File: src/rtl/decode_length_sequencer_pkg.sv
// Shared decode definitions for the instruction-length sequencer.
//   MAX_INSN_LEN : longest legal instruction in bytes
//   LEN_W        : default width of lengths, offsets and window byte counts
//   state_e      : sequencer FSM states
package decode_length_sequencer_pkg;

  localparam int unsigned MAX_INSN_LEN = 15;
  localparam int unsigned LEN_W        = 5;

  typedef enum logic [1:0] {
    ST_RUN,
    ST_WAIT_BYTES,
    ST_FAULT
  } state_e;

endpackage

File: src/rtl/decode_length_sequencer_if.sv
// Fetch-window / decode-packet bundle between the fetch buffer, the length
// sequencer and the next decode stage.
//   fetch side : fb_valid, fb_count, per-field byte counts -> sequencer
//                fb_shift, fb_shift_valid                  -> fetch buffer
//   decode side: d_valid, d_length, d_*_off, d_fault       -> decode stage
//                d_ready                                   -> sequencer
// slave  : the sequencer's view
// master : the environment's view (fetch buffer + decode stage)
interface decode_length_sequencer_if #(
  parameter int unsigned LEN_W = decode_length_sequencer_pkg::LEN_W
);
  logic             fb_valid;
  logic [LEN_W-1:0] fb_count;
  logic [2:0]       pre_bytes;
  logic [1:0]       op_bytes;
  logic [1:0]       addressing_bytes;
  logic [3:0]       displacement_bytes;
  logic [2:0]       immediate_bytes;
  logic [LEN_W-1:0] fb_shift;
  logic             fb_shift_valid;
  logic             d_valid;
  logic             d_ready;
  logic [LEN_W-1:0] d_length;
  logic [LEN_W-1:0] d_op_off;
  logic [LEN_W-1:0] d_modrm_off;
  logic [LEN_W-1:0] d_disp_off;
  logic [LEN_W-1:0] d_imm_off;
  logic             d_fault;

  modport slave (
    input  fb_valid, fb_count, pre_bytes, op_bytes, addressing_bytes,
           displacement_bytes, immediate_bytes, d_ready,
    output fb_shift, fb_shift_valid, d_valid, d_length, d_op_off,
           d_modrm_off, d_disp_off, d_imm_off, d_fault
  );

  modport master (
    output fb_valid, fb_count, pre_bytes, op_bytes, addressing_bytes,
           displacement_bytes, immediate_bytes, d_ready,
    input  fb_shift, fb_shift_valid, d_valid, d_length, d_op_off,
           d_modrm_off, d_disp_off, d_imm_off, d_fault
  );

endinterface

File: src/rtl/decode_length_sequencer_insn_length_adder.sv
// Combinational length/offset adder: turns the five per-field byte counts
// into the total instruction length and the byte offset of each field.
//   i_pre_bytes, i_op_bytes, i_addressing_bytes,
//   i_displacement_bytes, i_immediate_bytes : field byte counts
//   o_len                                   : total length
//   o_op_off, o_modrm_off, o_disp_off,
//   o_imm_off                               : field offsets in the instruction
// Field maxima sum to 16, so LEN_W >= 5 never overflows.
module insn_length_adder #(
  parameter int unsigned LEN_W = 5
) (
  input  logic [2:0]       i_pre_bytes,
  input  logic [1:0]       i_op_bytes,
  input  logic [1:0]       i_addressing_bytes,
  input  logic [3:0]       i_displacement_bytes,
  input  logic [2:0]       i_immediate_bytes,
  output logic [LEN_W-1:0] o_len,
  output logic [LEN_W-1:0] o_op_off,
  output logic [LEN_W-1:0] o_modrm_off,
  output logic [LEN_W-1:0] o_disp_off,
  output logic [LEN_W-1:0] o_imm_off
);

  // Running prefix sum: each offset is the previous one plus its field.
  always_comb begin
    o_op_off    = LEN_W'(i_pre_bytes);
    o_modrm_off = o_op_off    + LEN_W'(i_op_bytes);
    o_disp_off  = o_modrm_off + LEN_W'(i_addressing_bytes);
    o_imm_off   = o_disp_off  + LEN_W'(i_displacement_bytes);
    o_len       = o_imm_off   + LEN_W'(i_immediate_bytes);
  end

endmodule

File: src/rtl/decode_length_sequencer.sv
// Instruction-length decode sequencer. Measures the instruction at the head
// of the fetch window, hands a length/offset packet to the decode stage over
// a valid/ready handshake and tells the fetch buffer how many bytes to retire.
//   clk           : clock, all state on rising edge
//   reset_n       : asynchronous active-low reset
//   flush         : redirect; drops the held packet, clears fault, back to RUN
//   bus (slave)   : fetch window in, fb_shift/fb_shift_valid out,
//                   decode packet out with d_valid/d_ready, d_fault
//   stall         : waiting on window bytes, downstream, or faulted
//   retired_count : packets accepted downstream, wraps
module decode_length_sequencer #(
  parameter int unsigned LEN_W = 5,
  parameter int unsigned CNT_W = 16
) (
  input  logic                      clk,
  input  logic                      reset_n,
  input  logic                      flush,
  decode_length_sequencer_if.slave  bus,
  output logic                      stall,
  output logic [CNT_W-1:0]          retired_count
);

  import decode_length_sequencer_pkg::*;

  logic [LEN_W-1:0] w_len;
  logic [LEN_W-1:0] w_op_off;
  logic [LEN_W-1:0] w_modrm_off;
  logic [LEN_W-1:0] w_disp_off;
  logic [LEN_W-1:0] w_imm_off;

  logic w_meas;
  logic w_over;
  logic w_fits;
  logic w_free;
  logic w_capture;

  state_e           r_state;
  logic             r_d_valid;
  logic             r_d_fault;
  logic [LEN_W-1:0] r_d_length;
  logic [LEN_W-1:0] r_d_op_off;
  logic [LEN_W-1:0] r_d_modrm_off;
  logic [LEN_W-1:0] r_d_disp_off;
  logic [LEN_W-1:0] r_d_imm_off;
  logic [CNT_W-1:0] r_retired;

  insn_length_adder #(.LEN_W(LEN_W)) u_adder (
    .i_pre_bytes          (bus.pre_bytes),
    .i_op_bytes           (bus.op_bytes),
    .i_addressing_bytes   (bus.addressing_bytes),
    .i_displacement_bytes (bus.displacement_bytes),
    .i_immediate_bytes    (bus.immediate_bytes),
    .o_len                (w_len),
    .o_op_off             (w_op_off),
    .o_modrm_off          (w_modrm_off),
    .o_disp_off           (w_disp_off),
    .o_imm_off            (w_imm_off)
  );

  assign w_meas = bus.fb_valid && (bus.op_bytes != 2'd0);
  assign w_over = w_len > LEN_W'(MAX_INSN_LEN);
  assign w_fits = w_len <= bus.fb_count;
  // Single-entry output register: free when empty or draining this cycle.
  assign w_free = !r_d_valid || bus.d_ready;

  // reset_n gates the combinational strobes so they read 0 while reset is
  // held, even if the window inputs are still active.
  assign w_capture = reset_n && !flush && (r_state != ST_FAULT) &&
                     w_meas && !w_over && w_fits && w_free;

  assign bus.fb_shift_valid = w_capture;
  assign bus.fb_shift       = w_capture ? w_len : '0;

  assign stall = reset_n &&
                 ((r_state != ST_RUN) || (w_meas && !w_capture && !flush));

  always_ff @(posedge clk or negedge reset_n) begin
    if (!reset_n) begin
      r_state       <= ST_RUN;
      r_d_valid     <= 1'b0;
      r_d_fault     <= 1'b0;
      r_d_length    <= '0;
      r_d_op_off    <= '0;
      r_d_modrm_off <= '0;
      r_d_disp_off  <= '0;
      r_d_imm_off   <= '0;
      r_retired     <= '0;
    end else begin
      if (r_d_valid && bus.d_ready)
        r_retired <= r_retired + 1'b1;

      if (flush) begin
        r_state   <= ST_RUN;
        r_d_valid <= 1'b0;
        r_d_fault <= 1'b0;
      end else begin
        if (w_capture) begin
          r_d_valid     <= 1'b1;
          r_d_length    <= w_len;
          r_d_op_off    <= w_op_off;
          r_d_modrm_off <= w_modrm_off;
          r_d_disp_off  <= w_disp_off;
          r_d_imm_off   <= w_imm_off;
        end else if (bus.d_ready) begin
          r_d_valid <= 1'b0;
        end

        case (r_state)
          ST_FAULT: r_state <= ST_FAULT;
          default: begin
            if (w_meas) begin
              if (w_over) begin
                r_state   <= ST_FAULT;
                r_d_fault <= 1'b1;
              end else if (w_capture) begin
                r_state <= ST_RUN;
              end else if (!w_fits) begin
                r_state <= ST_WAIT_BYTES;
              end
              // fits but output register full: hold current state
            end else begin
              r_state <= ST_RUN;
            end
          end
        endcase
      end
    end
  end

  assign bus.d_valid     = r_d_valid;
  assign bus.d_fault     = r_d_fault;
  assign bus.d_length    = r_d_length;
  assign bus.d_op_off    = r_d_op_off;
  assign bus.d_modrm_off = r_d_modrm_off;
  assign bus.d_disp_off  = r_d_disp_off;
  assign bus.d_imm_off   = r_d_imm_off;
  assign retired_count   = r_retired;

endmodule

File: src/flat_wrapper.sv
// flat-port wrapper written by rule: the top's interface ports become plain ports
module decode_length_sequencer_flat import decode_length_sequencer_pkg::*;
#(
  parameter int unsigned LEN_W = 5,
  parameter int unsigned CNT_W = 16
)
  (clk, reset_n, flush, stall, retired_count, bus_fb_valid, bus_fb_count, bus_pre_bytes, bus_op_bytes, bus_addressing_bytes, bus_displacement_bytes, bus_immediate_bytes, bus_d_ready, bus_fb_shift, bus_fb_shift_valid, bus_d_valid, bus_d_length, bus_d_op_off, bus_d_modrm_off, bus_d_disp_off, bus_d_imm_off, bus_d_fault);
  decode_length_sequencer_if #(.LEN_W(LEN_W)) bus_i ();
  input  logic clk;
  input  logic reset_n;
  input  logic flush;
  output logic stall;
  output logic [CNT_W-1:0] retired_count;
  input wire logic [$bits(bus_i.fb_valid)-1:0] bus_fb_valid;
  input wire logic [$bits(bus_i.fb_count)-1:0] bus_fb_count;
  input wire logic [$bits(bus_i.pre_bytes)-1:0] bus_pre_bytes;
  input wire logic [$bits(bus_i.op_bytes)-1:0] bus_op_bytes;
  input wire logic [$bits(bus_i.addressing_bytes)-1:0] bus_addressing_bytes;
  input wire logic [$bits(bus_i.displacement_bytes)-1:0] bus_displacement_bytes;
  input wire logic [$bits(bus_i.immediate_bytes)-1:0] bus_immediate_bytes;
  input wire logic [$bits(bus_i.d_ready)-1:0] bus_d_ready;
  output wire logic [$bits(bus_i.fb_shift)-1:0] bus_fb_shift;
  output wire logic [$bits(bus_i.fb_shift_valid)-1:0] bus_fb_shift_valid;
  output wire logic [$bits(bus_i.d_valid)-1:0] bus_d_valid;
  output wire logic [$bits(bus_i.d_length)-1:0] bus_d_length;
  output wire logic [$bits(bus_i.d_op_off)-1:0] bus_d_op_off;
  output wire logic [$bits(bus_i.d_modrm_off)-1:0] bus_d_modrm_off;
  output wire logic [$bits(bus_i.d_disp_off)-1:0] bus_d_disp_off;
  output wire logic [$bits(bus_i.d_imm_off)-1:0] bus_d_imm_off;
  output wire logic [$bits(bus_i.d_fault)-1:0] bus_d_fault;
  assign bus_i.fb_valid = bus_fb_valid;
  assign bus_i.fb_count = bus_fb_count;
  assign bus_i.pre_bytes = bus_pre_bytes;
  assign bus_i.op_bytes = bus_op_bytes;
  assign bus_i.addressing_bytes = bus_addressing_bytes;
  assign bus_i.displacement_bytes = bus_displacement_bytes;
  assign bus_i.immediate_bytes = bus_immediate_bytes;
  assign bus_i.d_ready = bus_d_ready;
  assign bus_fb_shift = bus_i.fb_shift;
  assign bus_fb_shift_valid = bus_i.fb_shift_valid;
  assign bus_d_valid = bus_i.d_valid;
  assign bus_d_length = bus_i.d_length;
  assign bus_d_op_off = bus_i.d_op_off;
  assign bus_d_modrm_off = bus_i.d_modrm_off;
  assign bus_d_disp_off = bus_i.d_disp_off;
  assign bus_d_imm_off = bus_i.d_imm_off;
  assign bus_d_fault = bus_i.d_fault;
  decode_length_sequencer #(.LEN_W(LEN_W), .CNT_W(CNT_W)) u_core (.clk(clk), .reset_n(reset_n), .flush(flush), .bus(bus_i), .stall(stall), .retired_count(retired_count));
endmodule
File: config.mk
export PLATFORM = ihp-sg13g2
export DESIGN_NAME = decode_length_sequencer_flat
export DESIGN_NICKNAME = d
export VERILOG_FILES = /design/src/rtl/decode_length_sequencer_pkg.sv /design/src/rtl/decode_length_sequencer_if.sv /design/src/rtl/decode_length_sequencer_insn_length_adder.sv /design/src/rtl/decode_length_sequencer.sv /design/src/flat_wrapper.sv
export SDC_FILE = /design/constraint.sdc
export NUM_CORES = 1
export LEC_CHECK = 0
export BUFFER_PORTS_ARGS = -buffer_cell sg13g2_buf_1
export CORE_ASPECT_RATIO = 1.75
export CORE_MARGIN = 24
export CORE_UTILIZATION = 50
export DETAILED_ROUTE_END_ITERATION = 8
export PLACE_DENSITY = 0.84
export SLEW_MARGIN = 5
export SYNTH_ARGS = -nofsm -noshare
export SYNTH_HDL_FRONTEND = slang
export SYNTH_SLANG_ARGS = --single-unit
File: constraint.sdc
create_clock -name clk -period 5.95 [get_ports clk]
set_input_delay 1.19 -clock clk [delete_from_list [all_inputs] [get_ports clk]]
set_output_delay 1.19 -clock clk [all_outputs]
set_load 0.02 [all_outputs]
==> flow_summary.yaml <==
run_status:
  status: "complete, no violations"
logic_synthesis:
  avgSynthCellArea_sq_um: 16.6
  synth_common_cells: "41 x dfrbpq_1, 25 x xnor2_1, 24 x mux2_1"
  ys_types: 33
  synth_warnings: 1
  yosysMostFrequentCell: "dfrbpq_1"
  synth_top_flop_cell: "dfrbpq_1"
  syn-instance-count: 286
  yosys_register_bits: 41
  ys_seq_area_share_pct: 42.4
  synth_area_leaders: "dfrbpq_1 42%, mux2_1 9.2%, xnor2_1 7.7%"
  synthesis.area_sq_mm: 0.00474
  synth_top_area_cell: "dfrbpq_1"
  synth_top_cell_area_share_pct: 42.4
drt:
  wire_per_inst_um: 25.4
  viasPerCell: 5.75
  remaining_drc_errors: 0
  first_pass_iters: 4
  drtIter0Drc: 115
  ant_nets: 0
  finalWirelength_mm: 9.47
  num_vias: 2139
setup_path:
  cp-start-kind: "primary input"
  cp.required_ps: 4760
  rrSetupSlack_ps: 3970
  critical_path_class: "primary input to primary output"
  arrival_ps: 3910
  endpoint_kind: "primary output"
  path_max_fanout: 8
timing:
  layout_min_cycle_time_ps: 5100
  fmax_ghz: 0.196
  worst_pin_slew_ps: 298
  hold_slack_ps: 275
  drv_fanout: 0
  maxSlewHeadroom_pct: 88.1
  tns_ps: 0
  fin_skew_ps: 3.79
  fin_ws_ps: 848
  report.final.slew_viol_count: 0
  post-route-period-util_pct: 85.7
  rsz0062_at_grt: "false"
  hold_violations: 0
  final-setup-viol-count: 0
die:
  die_w_um: 122
  core-area_sq_mm: 0.00916
  die_area_sq_mm: 0.0215
  taps: 0
  floorplan.initialDensity_pct: 51.7
  ios: 74
  fp-row-count: 33
  die_h_um: 177
cells_and_area:
  regArea_sq_mm: 0.00201
  area_delta_synth_final_pct: 11.4
  multi_input_area_sq_mm: 0.00236
  finalNonFillerCells: 372
  fillers: 509
  antenna_cells: 0
  layout-drive-gt1-share_pct: 3.23
  design_area_sq_mm: 0.00528
  utilization_pct: 57.6
  fin_nets: 391
clocking:
  clk_latency_ps: 230
  cts_root_buf: "buf_4"
  cts.clk_slew.worst_paths_ps: 40
  cts_hold_buf: 0
  cts_setup_buffers: 0
  clock-sinks: 41
  postCtsResizedCells: 0
  h-tree-depth: 3
  cts_tree: "built"
  cts_buffers: 9
  cts_buffer_depth: 2
grt:
  grt_overflow: 0
  antenna_found_initial: 0
  grt_max_degree: 9
  grt_pass1_wl_mm: 14.2
  grt_use_total_pct: 6.15
  grt_pass1_vias: 2123
place:
  pre_cts_ws_ps: 857
  dp_hpwl_mm: 8.17
  place_inst: 356
  port_buffers: 68
  place_area_sq_mm: 0.00511
  place_congestion: 0.519
power_and_ir_drop:
  p_total_mw: 0.849
  power.density_mw_per_mm2: 161
  p_leak_nw: 267
  peakVddDrop_v: 0.00110
run:
  drv_cap: 0
hold_path:
  hp-class: "flip-flop to flip-flop"
## state kept, by name, indices dropped and copies added (netlist names)
name                    cells
u_core.retired_count       16
u_core.bus.d_imm_off        5
u_core.bus.d_length         5
u_core.bus.d_disp_off       4
u_core.bus.d_modrm_off      4
u_core.bus.d_op_off         3
u_core.r_state              2
u_core.bus.d_fault          1
u_core.bus.d_valid          1
## critical path, stage by stage
cell      delay, ps
buf_1           160
xnor2_1         220
mux2_1          200
a221oi_1        240
a22oi_1         170
nor3_1          290
mux2_1          240
nor2b_1          90
nand4_1         130
and4_1          150
or4_1           360
inv_8            50
buf_1           190
o21ai_1         100
buf_1           130
## final timing paths
kind,from,to,cells past startpoint
max in group asynchronous,reset_n,u_core.bus.d_imm_off[2],4
max,bus_op_bytes[0],stall,15
min reg2reg,u_core.bus.d_length[4],u_core.bus.d_length[4],1
min in group asynchronous,reset_n,u_core.r_state[0],1
min,u_core.bus.d_length[4],u_core.bus.d_length[4],1
max reg2reg,u_core.bus.d_valid,u_core.retired_count[15],11
## cell families after synthesis
logic type	Yosys count	synth area share (%)
and+or+nand+nor	102	19.0
other	1	0.153
AOI/OAI and AO/OA	48	10.3
muxes	24	9.19
buffers and inverters	33	7.58
xor gates and xnor gates	37	11.3
DFF	41	42.4
## routing by layer
| metal | vias to the layer above | GRT usage, % | wire length (um) | share of wire (%) |
|---|---|---|---|---|
| Metal1 | 1157 | - | - | - |
| Metal2 | 930 | 17.8 | 5760 | 61 |
| Metal3 | 52 | 7.83 | 3460 | 37 |
| Metal4 | 0 | 0 | 239 | 2.5 |
| Metal5 | - | 0 | 0 | 0 |
## final cells by class
class                   count  area share, %
clock inverters             7          0.722
repair buffers             83           11.4
multi-input cells         211           44.8
flip-flops and latches     41           38.0
inverters                  16           1.89
tie cells                   5          0.687
clock buffers               9           2.47
## cell usage in the layout, fill, tap and decap left out
master and instances:
buf_1 83, dfrbpq_1 41, xnor2_1 25, mux2_1 24, inv_1 22, nand2_1 22, o21ai_1 22, nor2_1 21
a21oi_1 13, and2_1 13, xor2_1 12, buf_4 9, nand2b_1 7, nand3_1 7, nor3_1 7, or2_1 6
a21o_1 5, a221oi_1 5, nand4_1 5, tielo 5, nor2b_1 4, or3_1 3, nand3b_1 2, a22oi_1 2
or4_1 2, nor3_2 1, and4_1 1, a21oi_2 1, and3_1 1, inv_8 1
## report_power, final
| part | switching, mW | total, mW | internal (mW) |
|---|---|---|---|
| Combinational | 0.134 | 0.226 | 0.0922 |
| Clock | 0.0625 | 0.122 | 0.0590 |
| Sequential | 0.0285 | 0.502 | 0.473 |
Power figures use the tool's default switching activity.
